File: config.mk
export PLATFORM = ihp-sg13g2
export DESIGN_NAME = dct_stage_pipe
export DESIGN_NICKNAME = d
export VERILOG_FILES = /design/src/rtl/dct_stage_pipe.sv
export SDC_FILE = /design/constraint.sdc
export NUM_CORES = 1
export LEC_CHECK = 0
export BUFFER_PORTS_ARGS = -buffer_cell sg13g2_buf_2
export CORE_AREA = 30 30 203 206
export CTS_CLUSTER_DIAMETER = 150
export DETAILED_ROUTE_END_ITERATION = 7
export DIE_AREA = 0 0 233 236
export GPL_TIMING_DRIVEN = 0
export PLACE_DENSITY = 0.77
export SLEW_MARGIN = 20
export SYNTH_ARGS = -nofsm -noshare
export SYNTH_HDL_FRONTEND = slang
export SYNTH_SLANG_ARGS = --single-unit
File: constraint.sdc
create_clock -name clk -period 2 [get_ports clk]
set_clock_uncertainty 0.05 [all_clocks]
set_input_delay 0.6 -clock clk [delete_from_list [all_inputs] [get_ports clk]]
set_output_delay 0.6 -clock clk [all_outputs]
set_load 0.03 [all_outputs]
File: src/rtl/dct_stage_pipe.sv
// dct_stage_pipe: elastic pipeline register between DCT butterfly stages.
// Carries LANES coefficients of W bits through a two-entry skid buffer
// (main + skid) with a valid/ready handshake, and tags every vector with
// its row number inside an ROWS-row block plus a last-row flag.
// Optional build macro: DCT_STAGE_REORDER_EN -- when defined, entering
// vectors are permuted even lanes first, then odd lanes.
module dct_stage_pipe #(
  parameter int W     = 8,
  parameter int LANES = 8,
  parameter int ROWS  = 8,
  localparam int CW   = $clog2(ROWS)
) (
  input  logic               clk,
  input  logic               rst,
  input  logic               in_valid,
  output logic               in_ready,
  input  logic [LANES*W-1:0] in_data,
  output logic               out_valid,
  input  logic               out_ready,
  output logic [LANES*W-1:0] out_data,
  output logic               out_last,
  output logic [CW-1:0]      row_idx
);

  // Occupancy states; encoding mirrors {main valid, skid valid}.
  typedef enum logic [1:0] {
    EMPTY = 2'b00,
    ONE   = 2'b10,
    FULL  = 2'b11
  } state_t;

  localparam logic [CW-1:0] ROW_MAX = CW'(ROWS - 1);

  state_t               state_reg;
  logic                 in_ready_reg;
  logic                 out_valid_reg;
  logic [LANES*W-1:0]   main_data_reg;
  logic                 main_last_reg;
  logic [CW-1:0]        main_row_reg;
  logic [LANES*W-1:0]   skid_data_reg;
  logic                 skid_last_reg;
  logic [CW-1:0]        skid_row_reg;
  logic [CW-1:0]        rc_reg;

  logic                 in_fire;
  logic                 out_fire;
  logic [LANES*W-1:0]   entry_data;
  logic                 entry_last;

  assign in_fire    = in_valid & in_ready_reg;
  assign out_fire   = out_valid_reg & out_ready;
  assign entry_last = (rc_reg == ROW_MAX);

`ifdef DCT_STAGE_REORDER_EN
  // Even lanes go to the lower half, odd lanes to the upper half.
  for (genvar gi = 0; gi < LANES / 2; gi++) begin : g_perm
    assign entry_data[gi*W +: W]             = in_data[(2*gi)*W +: W];
    assign entry_data[(LANES/2 + gi)*W +: W] = in_data[(2*gi + 1)*W +: W];
  end
`else
  // Straight pass-through, lane k stays lane k.
  for (genvar gi = 0; gi < LANES; gi++) begin : g_pass
    assign entry_data[gi*W +: W] = in_data[gi*W +: W];
  end
`endif

  assign in_ready  = in_ready_reg;
  assign out_valid = out_valid_reg;
  assign out_data  = main_data_reg;
  assign out_last  = main_last_reg;
  assign row_idx   = main_row_reg;

  // Skid-buffer occupancy FSM, row counter and registered handshake flags.
  always_ff @(posedge clk) begin
    if (rst) begin
      state_reg     <= EMPTY;
      in_ready_reg  <= 1'b1;
      out_valid_reg <= 1'b0;
      main_data_reg <= '0;
      main_last_reg <= 1'b0;
      main_row_reg  <= '0;
      skid_data_reg <= '0;
      skid_last_reg <= 1'b0;
      skid_row_reg  <= '0;
      rc_reg        <= '0;
    end else begin
      if (in_fire) begin
        rc_reg <= (rc_reg == ROW_MAX) ? '0 : rc_reg + CW'(1);
      end
      case (state_reg)
        EMPTY: begin
          if (in_fire) begin
            main_data_reg <= entry_data;
            main_last_reg <= entry_last;
            main_row_reg  <= rc_reg;
            out_valid_reg <= 1'b1;
            state_reg     <= ONE;
          end
        end
        ONE: begin
          if (in_fire && out_fire) begin
            // Consumer drains main while the producer refills it.
            main_data_reg <= entry_data;
            main_last_reg <= entry_last;
            main_row_reg  <= rc_reg;
          end else if (in_fire) begin
            skid_data_reg <= entry_data;
            skid_last_reg <= entry_last;
            skid_row_reg  <= rc_reg;
            in_ready_reg  <= 1'b0;
            state_reg     <= FULL;
          end else if (out_fire) begin
            out_valid_reg <= 1'b0;
            state_reg     <= EMPTY;
          end
        end
        FULL: begin
          // in_ready is low here, so only the output side can move.
          if (out_fire) begin
            main_data_reg <= skid_data_reg;
            main_last_reg <= skid_last_reg;
            main_row_reg  <= skid_row_reg;
            in_ready_reg  <= 1'b1;
            state_reg     <= ONE;
          end
        end
        default: begin
          in_ready_reg  <= 1'b1;
          out_valid_reg <= 1'b0;
          state_reg     <= EMPTY;
        end
      endcase
    end
  end

endmodule
# Yosys cells after proc, flatten, opt, wreduce, memory -nomap -nowiden
# Cells that the tools add are included.
dict set report word_totals {
  out_inout_bits 70
  in_bits 68
  word_cells 63
  ff_bits 143
}
dict set report classes {
  n_reduce_logical 8
  n_addsub 1
  n_eq_ne 11
  n_mux 28
  n_bitwise 5
}
# operator count
set op_table {}
lappend op_table {{64-bit 2-to-1 mux} 3}
lappend op_table {{64-bit case mux with 3 select lines} 1}
lappend op_table {{2-bit != test, second input constant} 7}
lappend op_table {{3-bit 2-to-1 mux} 4}
lappend op_table {{4-bit AND reduction} 3}
lappend op_table {{1-bit 2-to-1 mux} 10}
lappend op_table {{2-bit 2-to-1 mux} 5}
lappend op_table {{1-bit case mux with 3 select lines} 3}
lappend op_table {{3-bit case mux with 3 select lines} 1}
lappend op_table {{2-bit case mux with 3 select lines} 1}
lappend op_table {{5-bit AND reduction} 1}
lappend op_table {{2-bit equality test, second input constant} 2}
lappend op_table {{3-bit by 1-bit adder with 3-bit output, second input constant} 1}
lappend op_table {{3-bit equality test, second input constant} 1}
lappend op_table {{3-bit != test, second input constant} 1}
lappend op_table {{1-bit inverter} 3}
lappend op_table {{3-bit AND reduction} 1}
lappend op_table {{3-bit nonzero test} 1}
lappend op_table {{1-bit AND} 2}
lappend op_table {{2-bit zero test} 1}
lappend op_table {{1-bit logical AND} 1}

# Depth between registers and ports, before layout
# Gate-level depths: netlist of the first run.
dict set report depth {
  word_depth 5
  ltp_mapped 9
  mapped_depth_nobuf 4
}

# Worst setup path after synthesis of the first run
# OpenSTA, ideal clock, no wires.
dict set report synth_path {
  path_kind {input-to-reg}
  from {input in_valid}
  to {register skid_data_reg[62]}
  path_buffers 4
  arrival_ps 1249
  slack_ps 571
  setup_ps 130
  required_ps 1820
  stages 8
  path_cell_list {and2_1 > buf_2 > and3_1 > buf_8 > buf_8 > buf_8 > nand2_1 > a21oi_1}
}
dict set report synth_between {
  elab_chain_len 4
}
# element line
set synth_rtl {}
lappend synth_rtl {{from (decl)} 15} ;# input logic in_valid,
lappend synth_rtl {{1-bit AND *} 50} ;# assign in_fire = in_valid & in_ready_reg;
lappend synth_rtl {{1-bit logical AND} 101} ;# if (in_fire && out_fire) begin
lappend synth_rtl {{1-bit inverter (no source line)} --}
lappend synth_rtl {{3-bit AND reduction (no source line) *} --}
lappend synth_rtl {{to (signal assigned)} 107} ;# skid_data_reg <= entry_data;
lappend synth_rtl {{to (decl)} 40} ;# logic [LANES*W-1:0] skid_data_reg;
# Mark *: on every way between the ends. The rest lies on a longest branch, timed or not.
# A chain may end at the register's enable or synchronous reset.

# Final worst setup path of the first run
dict set report layout_path {
  from {register state_reg[0]}
  to {register main_data_reg[16], in the netlist out_data[16]}
}
dict set report layout_between {
  elab_chain_len 3
  word_cells_on_any_way 9
  cone_classes {eq/ne (5); mux (1); reduce/logical (3)}
}
# element line
set layout_rtl {}
lappend layout_rtl {{from (decl)} 34} ;# state_t state_reg;
lappend layout_rtl {{from (signal assigned)} 76} ;# state_reg <= EMPTY;
lappend layout_rtl {{from (signal assigned)} 97} ;# state_reg <= ONE;
lappend layout_rtl {{from (signal assigned)} 111} ;# state_reg <= FULL;
lappend layout_rtl {{2-bit equality test / 2-bit zero test (equally long branches)} 90} ;# case (state_reg)
lappend layout_rtl {{2-bit != test (no source line) / 3-bit nonzero test (equally long branches)} --}
lappend layout_rtl {{4-bit AND reduction (no source line)} --}
lappend layout_rtl {{to (signal assigned)} 93} ;# main_data_reg <= entry_data;
lappend layout_rtl {{to (signal assigned)} 103} ;# main_data_reg <= entry_data;
lappend layout_rtl {{to (signal assigned)} 120} ;# main_data_reg <= skid_data_reg;
lappend layout_rtl {{to (decl)} 37} ;# logic [LANES*W-1:0] main_data_reg;
# Parallel ways exist; a longest one is shown, timed or not.

==> results by group, run 1 <==
Synthesis
  • Synth Warn #: 1
  • Synth top area share: 53.0%
  • Count of different cell masters after synthesis: 26
  • Register area share after synthesis: 53.0%
  • Synthesized area per cell: 18.6 sq um
  • Cells after Synth: 712
  • Top cells by area, synth: dfrbpq_1 53%, mux2_1 9.2%, nand2_1 9.1%
  • Post-Syn Area: roughly 13000 sq um
  • Yosys reg bits: 143
  • Synth area leader: dfrbpq_1

Clock tree
  • Cts bufs inserted: 49
  • Worst skew pair latency: 0.37 ns
  • CTS tree: done
  • Clock sinks: 143
  • Setup bufs post-CTS: 0
  • Maximum clock path buffer count: 3
  • H-tree Lvls: 5
  • Clock slew at reported path FFs: 0.02 ns
  • CTS root buf: buf_8

Worst setup path
  • Register-to-Register Path Depth: 12
  • Startpoint types: flip-flop
  • Reg-to-reg startpoint: state_reg[0]
  • Setup slack, reg-to-reg: approximately 0.14 ns
  • Worst Setup End Kind: flip-flop
  • Critical-path cell list: buf_8, nand2_2, buf_4, a22oi_1, buf_8, buf_4, buf_16, buf_2, buf_16, buf_1, nand2_2, a21oi_2
  • Worst-path maximum fanout: 8
  • CP max stage delay: 0.22 ns
  • WP buf/inv: 8
  • CP delay by family, top: buffers and inverters
  • Worst EP required: 2.19 ns
  • Critical R2R Capture: out_data[16]
  • Max stage delay cell, worst path: buf_1
  • CP arrival: 2.05 ns
  • Worst Path Class, Setup: reg2reg

Status
  • Failing checks: max-fanout violations
  • Run status: finished, violations left

Timing
  • Min Tclk post-route: ~1.9 ns
  • Final Max Tran Viols: 0
  • RSZ-0062 raised after global routing: no
  • Setup violators final: 0
  • Least-Margin Pin Slew: between 0.2 and 0.3 ns
  • Relative slew slack: about 89%
  • Fmax: 0.537 GHz
  • Tcrit/Tclk final: 93.2%
  • Fin. Hold Viols: 0
  • Pins over their fanout limit: 1

Placement
  • Global placement routability congestion: 0.524
  • Placed insts: 1041
  • Dpl hpwl: 22800 um
  • I/O Buffers: approximately 140

Route
  • Drt initial violations: 273
  • WL/cell: 26.5 um
  • Vias per Instance: 5.17
  • Final ANT Viol Nets: 0
  • Detailed Routing Iterations Pass 1: 4
  • DRC: 0
  • Via Count: 5715
  • Routed WL: 29200 um

Final layout
  • Diodes inserted: 0
  • Area grow syn2layout: 32.0%
  • Layout cell share with drive strength beyond 1: 28.1%
  • Cell Count, Final, Fillers Out: 1105
  • Nets: 1160

Die
  • Die Wd: 233 um
  • Row count: 46
  • Core Box Area: 30000 sq um
  • Initial Util: ~44%
  • I/O pins: roughly 140
  • Die Y: 236 um
  • Tap Cells: 0
  • Total die area: 55000 sq um

Power and ir drop
  • VDD IR max: slightly below 0.008 V
  • Total chip power: 8.49 mW
  • Power Density: 486 nW/um^2
  • P_leak: 891 nW

Min path
  • Hold path start: skid_data_reg[46]
  • Worst Hold Path EP: skid_data_reg[46]
  • Hold Crit Class: reg2reg
  • Worst hold path depth: 2

Global routing
  • Total congestion overflow: 0
  • Vias in the first global route: 6145
  • Pin count of the biggest net entering global routing: 17
  • First-pass GRT wire length: 44300 um
  • Initial antenna violation count: 0
  • Global-route usage over all layers: 7.20%

Job
  • Max_cap viols: 0
cell families after synthesis:
kind of cell	share of synthesized area, %
buffers and inverters	7.57
AND/OR/NAND/NOR	18.4
AO/OA/AOI/OAI	11.5
multiplexers	9.19
other	0.0549
flip-flops	53.0
XOR/XNOR	0.329
cells in the mapped netlist:
master    count
nor3_1        2
nor2b_1       1
and2_1        2
inv_1         3
nand4_1       2
and3_1        2
xor2_1        2
nand2_2      41
dfrbpq_1    143
o21ai_1       3
mux2_1       67
buf_8        18
a21oi_2      40
buf_1        17
nand3b_1      1
a22oi_1       1
nand2_1     166
xnor2_1       1
tiehi         1
buf_4         7
nand2b_1     67
nand3_1       3
a21oi_1      99
buf_2        12
buf_16        5
nor2_1        6
cell usage in the layout (no fill, tap or decap), drive strengths merged, types with 2 or more instances in the layout:
cell	n
a21oi	139
and2	2
and3	2
buf	295
dfrbpq	143
inv	18
mux2	67
nand2	207
nand2b	67
nand3	3
nand4	2
nor2	6
nor3	2
o21ai	3
tiehi	143
xor2	2
final cells by class:
class,instances,area (sq um)
multi-input combinational,506,5210
inverter,3,16.3
buffer,59,985
timing repair buffer,187,1610
clock inverter,15,81.6
tie,143,1040
sequential,143,7010
fill,1647,12500
clock buffer,49,1500
power breakdown:
| part | internal [mW] | switching [mW] | total, mW |
|---|---|---|---|
| logic | 0.414 | 0.489 | 0.903 |
| registers | 4.09 | 0.0527 | 4.15 |
| clock network | 2.39 | 1.05 | 3.44 |
metal layers:
layer / vias up / GRT usage [%] / routed length, um
Metal2: 2543 / 18.8 / 16500
Metal4: 0 / 0.0161 / 589
Metal5: - / 0 / 0
Metal1: 3099 / - / -
Metal3: 73 / 10.9 / 12200
timing repair:
item / in CTS / in global routing
resized for setup: 2 / 1
hold buffers: 0 / 0
setup endpoints to repair: 35 / 24
worst min-delay path: cells and delay by family (launching register included):
kind            cells  cell delay (ns)
compound gates      1             0.05
flops               1             0.17
simple gates        1             0.03
through the flow:
step / hold slack, ns / instance area (sq um) / worst slack (ns) / TNS, ns / utilization [%]
after floorplan: 0.227 / 14300 / 0.571 / 0 / -
after global placement: 0.235 / 15500 / 0.337 / 0 / 51.7
after detailed placement: 0.237 / 15900 / -0.717 / -27.66 / 52.9
after CTS: 0.244 / 17400 / 0.00503 / 0 / 58.2
after global routing: 0.254 / 17500 / 0.00174 / 0 / 58.3
final: 0.244 / 17500 / 0.136 / 0 / 58.3
worst max-delay path by stage:
| stage | startpoint | end | slack (ns) | depth (start not counted) |
|---|---|---|---|---|
| after global placement | rst | out_data[5] | 0.34 | 4 |
| after global routing | state_reg[0] | out_data[14] | 0.002 | 12 |
| after CTS | state_reg[0] | out_data[16] | 0.005 | 12 |
| final | state_reg[0] | out_data[16] | 0.14 | 12 |
| after detailed placement | out_ready | out_data[16] | -0.72 | 11 |
| after floorplan | in_valid | skid_data_reg[62] | 0.57 | 8 |
No activity file was read; power rests on OpenSTA's default activity.
==> run 2: changes to the inputs <==
--- a/config.mk
+++ b/config.mk
@@ -5,13 +5,14 @@
 export SDC_FILE = /design/constraint.sdc
 export NUM_CORES = 1
 export LEC_CHECK = 0
+export ABC_AREA = 1
 export BUFFER_PORTS_ARGS = -buffer_cell sg13g2_buf_2
-export CORE_AREA = 30 30 203 206
+export CORE_AREA = 30 30 242 245
 export CTS_CLUSTER_DIAMETER = 150
 export DETAILED_ROUTE_END_ITERATION = 7
-export DIE_AREA = 0 0 233 236
+export DIE_AREA = 0 0 272 275
 export GPL_TIMING_DRIVEN = 0
-export PLACE_DENSITY = 0.77
+export PLACE_DENSITY = 0.58
 export SLEW_MARGIN = 20
 export SYNTH_ARGS = -nofsm -noshare
 export SYNTH_HDL_FRONTEND = slang
==> results by group, run 2 <==
Clock tree
  • Cts bufs inserted: 49
  • Clock sinks: 143
  • CTS root buf: buf_8
  • CTS tree: done
  • H-tree Lvls: 5
  • Maximum clock path buffer count: 3
  • Worst skew pair latency: approximately 0.37 ns
  • Clock slew at reported path FFs: 0.03 ns

Die
  • Core Box Area: ~45000 sq um
  • Die Wd: approximately 270 um
  • I/O pins: ~140
  • Tap Cells: 0
  • Row count: 56
  • Initial Util: 29.6%
  • Die Y: 275 um
  • Total die area: 74800 sq um

Synthesis
  • XOR/XNOR Fraction of Synth Area: 0%
  • Register area share after synthesis: between 50% and 60%
  • Synth area leader: dfrbpq_1
  • Synthesized area per cell: 15.5 sq um
  • Synth top area share: 52.7%
  • Synth Flop Type: dfrbpq_1
  • Yosys reg bits: between 100 and 150
  • Synth Warn #: 1
  • Dominant combinational cell family by area after synthesis: simple AND/OR/NAND/NOR gates
  • Top cells by area, synth: dfrbpq_1 53%, a21oi_1 9.6%, nand2_1 6.7%
  • Cells after Synth: 859
  • Post-synthesis compound-gate area fraction: 14.5%
  • Count leader, synth: dfrbpq_1
  • Simple-gate area share of the yosys netlist: 24.1%
  • Post-Syn Area: between 10000 and 15000 sq um
  • Commonest cells in the netlist: 143 x dfrbpq_1, 140 x a21oi_1, 123 x nand2_1
  • Count of different cell masters after synthesis: 22
  • Post-synthesis mux area share: 0%

Placement
  • Dpl hpwl: 26700 um
  • Dpl cell area: 16000 sq um
  • I/O Buffers: 137
  • Global placement routability congestion: 0.514
  • Placed insts: around 1200
  • Place WS: -0.264 ns

Timing
  • Min Tclk post-route: 1.75 ns
  • Tcrit/Tclk final: roughly 88%
  • Fin Setup TNS: 0 ns
  • Setup violators final: 0
  • Fin. Hold Viols: 0
  • Pins over their fanout limit: 1
  • Fmax: 0.571 GHz
  • Relative slew slack: just under 90%
  • Worst hold margin: 0.237 ns
  • Least-Margin Pin Slew: 0.315 ns
  • RSZ-0062 raised after global routing: no
  • PnR worst setup slack: 0.249 ns
  • Final Max Tran Viols: 0

Worst setup path
  • Reg-to-reg startpoint: state_reg[0]
  • Startpoint types: input port
  • Worst Path Class, Setup: in2reg
  • Critical R2R Capture: out_data[59]
  • Worst-path maximum fanout: 8
  • Worst EP required: 2.19 ns
  • Worst Setup End Kind: flip-flop
  • Register-to-Register Path Depth: 11
  • Setup slack, reg-to-reg: 0.26 ns
  • CP arrival: 1.94 ns

Global routing
  • Total congestion overflow: 0
  • Pin count of the biggest net entering global routing: 17
  • Vias in the first global route: 6704
  • First-pass GRT wire length: slightly below 50000 um
  • Global-route usage over all layers: 5.94%
  • Initial antenna violation count: 0

Route
  • Drt initial violations: approximately 230
  • Detailed Routing Iterations Pass 1: 4
  • Via Count: 6217
  • DRC: 0
  • Vias per Instance: 4.93
  • Routed WL: ~33000 um
  • Final ANT Viol Nets: 0
  • WL/cell: 26.5 um

Final layout
  • Fin util: 39.2%
  • Most common cell after layout, fill and taps aside: buf_2
  • Cell Count, Final, Fillers Out: roughly 1300
  • Layout cell share with drive strength beyond 1: 24.3%
  • Area grow syn2layout: 32.3%
  • Most frequent cells in the layout: 168 x buf_2, 143 x dfrbpq_1, 143 x tiehi, 140 x a21oi_1, 123 x nand2_1
  • Filler cells: slightly below 3000
  • Final Cell Area: 17600 sq um
  • Nets: 1315
  • Diodes inserted: 0

Power and ir drop
  • P_leak: 1790 nW
  • Power Density: 502 nW/um^2
  • Clock Power Share: 39.4%
  • P_int: 7.04 mW
  • Total net switching power: approximately 1.8 mW
  • Total chip power: 8.81 mW
  • VDD IR max: 0.00606 V
  • Switching portion of total power: approximately a fifth
  • Sequential power share: 48.4%
  • Combinational power share: between 10% and 20%

Status
  • Failing checks: max-fanout violations
  • Run status: finished, violations left

Min path
  • Worst Hold Path EP: skid_data_reg[36]
  • Hold Crit Class: reg2reg
  • Hold path start: skid_data_reg[36]
  • Worst hold path depth: 2

Job
  • Max_cap viols: 0
==> run 2: critical path, cell delays in order <==
cell,delay (ns)
buf_2,0.08
inv_1,0.13
buf_1,0.22
buf_1,0.32
buf_1,0.20
buf_1,0.23
nand2_1,0.09
nor2b_1,0.06
==> run 2: kinds of logic after synthesis <==
group,Yosys count
flops,143
compound gates,212
simple gates,366
buf+inv,137
other cells,1
==> run 2: layout make-up <==
cell class	instances	area (sq um)	share of cell area [%]
plain buffers	62	729	4.15
clock buffers	49	1500	8.56
clock inverters	15	81.6	0.465
inverters	75	410	2.33
multi-input cells	578	5130	29.2
flip-flops and latches	143	7010	39.9
tie cells	143	1040	5.91
repair buffers	195	1670	9.49
==> run 2: worst max path at each step <==
stage	cells after the start	slack, ns	end	start
floorplan	11	0.59	out_data[0]	in_valid
global placement	6	0.12	skid_data_reg[54]	rst
detailed placement	12	-0.26	skid_data_reg[59]	out_ready
CTS	11	0.07	out_data[60]	state_reg[0]
global route	11	0.06	out_data[57]	state_reg[0]
finish	8	0.25	out_data[57]	rst
==> run 2: repair_timing <==
item | in CTS | in global routing
hold buffers | 0 | 0
setup buffers | 0 | 0
resized for setup | 0 | 2
endpoints found under the setup margin | 0 | 17
==> run 2: per-layer routing <==
layer	GRT usage [%]	wire (um)	vias up
Metal4	0	391	2
Metal1	-	-	3472
Metal2	14.5	18100	2696
Metal3	9.66	14900	47
Metal5	0	1	-
==> run 2: power by group through the flow <==
stage	Sequential [mW]	Combinational (mW)	Clock [mW]
after detailed placement	4.30	1.09	0
after floorplan	4.43	0.564	0
final	4.27	1.07	3.48
after global placement	4.29	1.04	0
after global routing	4.28	1.19	3.66
after CTS	4.27	1.09	3.53
==> run 3: changes to the inputs <==
--- a/config.mk
+++ b/config.mk
@@ -6,13 +6,13 @@
 export NUM_CORES = 1
 export LEC_CHECK = 0
 export ABC_AREA = 1
-export BUFFER_PORTS_ARGS = -buffer_cell sg13g2_buf_2
 export CORE_AREA = 30 30 242 245
 export CTS_CLUSTER_DIAMETER = 150
 export DETAILED_ROUTE_END_ITERATION = 7
 export DIE_AREA = 0 0 272 275
+export DONT_BUFFER_PORTS = 1
 export GPL_TIMING_DRIVEN = 0
-export PLACE_DENSITY = 0.58
+export PLACE_DENSITY = 0.54
 export SLEW_MARGIN = 20
 export SYNTH_ARGS = -nofsm -noshare
 export SYNTH_HDL_FRONTEND = slang
==> results by group, run 3 (same netlist as run 2, synthesis figures left out) <==
Die
  • Core Box Area: 44800 sq um
  • Tap Cells: 0
  • Die Wd: 272 um
  • Initial Util: 29.6%
  • Total die area: 74800 sq um
  • I/O pins: 138
  • Die Y: 275 um
  • Row count: between 50 and 60

Timing
  • Fmax: 0.573 GHz
  • Setup violators final: 0
  • Min Tclk post-route: 1.74 ns
  • Fin. Hold Viols: 0
  • Pins over their fanout limit: 1
  • Tcrit/Tclk final: 87.2%
  • Least-Margin Pin Slew: 0.326 ns
  • Fin Setup TNS: 0 ns
  • Worst hold margin: 0.234 ns
  • Final Max Tran Viols: 0
  • RSZ-0062 raised after global routing: no
  • Relative slew slack: 87.0%

Route
  • Routed WL: 32500 um
  • Drt initial violations: 281
  • Final ANT Viol Nets: 0
  • DRC: 0
  • Via Count: 5835
  • WL/cell: 28.9 um
  • Detailed Routing Iterations Pass 1: 5
  • Vias per Instance: 5.20

Clock tree
  • Clock slew at reported path FFs: 0.03 ns
  • Cts bufs inserted: 49
  • Clock sinks: 143
  • CTS tree: done
  • CTS root buf: buf_8
  • Maximum clock path buffer count: 3
  • H-tree Lvls: 5
  • Worst skew pair latency: 0.37 ns

Status
  • Failing checks: max-fanout violations
  • Run status: finished, violations left

Global routing
  • Global-route usage over all layers: 5.82%
  • Vias in the first global route: 6168
  • Pin count of the biggest net entering global routing: 17
  • Initial antenna violation count: 0
  • Total congestion overflow: 0
  • First-pass GRT wire length: 47600 um

Worst setup path
  • Worst Path Class, Setup: reg2reg
  • Worst EP required: ~2.2 ns
  • Startpoint types: flip-flop
  • Worst-path maximum fanout: 8
  • Worst Setup End Kind: flip-flop
  • CP arrival: just under 2 ns

Power and ir drop
  • Power Density: approximately 530 nW/um^2
  • VDD IR max: 0.00743 V
  • P_leak: about 1900 nW

Final layout
  • Most frequent cells in the layout: 143 x tiehi, 142 x dfrbpq_1, 140 x a21oi_1, 123 x nand2_1, 89 x inv_1
  • Layout cell share with drive strength beyond 1: 15.2%
  • Most common cell after layout, fill and taps aside: tiehi
  • Nets: 1178
  • Diodes inserted: 0
  • Area grow syn2layout: 22.9%

Placement
  • Dpl hpwl: 26200 um
  • Global placement routability congestion: 0.511
  • I/O Buffers: 0

Job
  • Max_cap viols: 0

Min path
  • Hold Crit Class: in2reg
[run 3: repair_timing]
item                       4_1_cts  5_1_grt
setup endpoints to repair        0       33
setup buffers                    0        0
gates resized for setup          0        4
hold buffers                     0        0
[run 3: metal layers]
| metal | routed length [um] | up-vias | track usage [%] |
|---|---|---|---|
| Metal1 | - | 3200 | - |
| Metal2 | 17500 | 2589 | 14.0 |
| Metal3 | 14700 | 46 | 9.65 |
| Metal4 | 260 | 0 | 0 |
| Metal5 | 0 | - | 0 |
[run 3: power by group]
group | internal, mW | switching [mW] | total (mW)
Clock | 2.39 | 1.08 | 3.47
Sequential | 4.21 | 0.239 | 4.45
Combinational | 0.333 | 0.399 | 0.731
Total | 6.94 | 1.72 | 8.65
[run 3: final timing paths]
path / startpoint / end / slack [ns] / cells after the start
max: state_reg[0] / out_data[60] / 0.26 / 11
min: rst / state_reg[1] / 0.23 / 1
max reg2reg: state_reg[0] / out_data[60] / 0.26 / 11
min reg2reg: skid_data_reg[43] / skid_data_reg[43] / 0.24 / 2
[run 3: critical path, cell delays in order, from the launching register on]
cell	delay [ns]
dfrbpq_1	0.16
buf_2	0.10
nand2_2	0.08
buf_8	0.09
buf_2	0.15
buf_8	0.11
buf_1	0.22
buf_4	0.18
buf_1	0.20
a21oi_1	0.12
nand2_1	0.06
nor2b_1	0.09
[run 3: final cells by class]
type | count | area [sq um]
multi-input combinational | 578 | 5130
sequential | 143 | 7010
timing repair buffer | 58 | 426
clock inverter | 15 | 81.6
inverter | 75 | 410
fill | 2914 | 28500
tie | 143 | 1040
buffer | 62 | 729
clock buffer | 49 | 1500
[run 3: per-stage QoR]
stage               total power [mW]  worst slack, ns  area (sq um)  utilization, %  cells
global placement                5.18            0.232         14300            31.9   1001
floorplan                       4.99            0.592         14300               -   1001
finish                          8.65            0.255         16300            36.4   1123
global route                    8.99           0.0735         16300            36.4   1123
CTS                             8.74           0.0120         16300            36.4   1123
detailed placement              5.23           -0.208         14700            32.9   1059
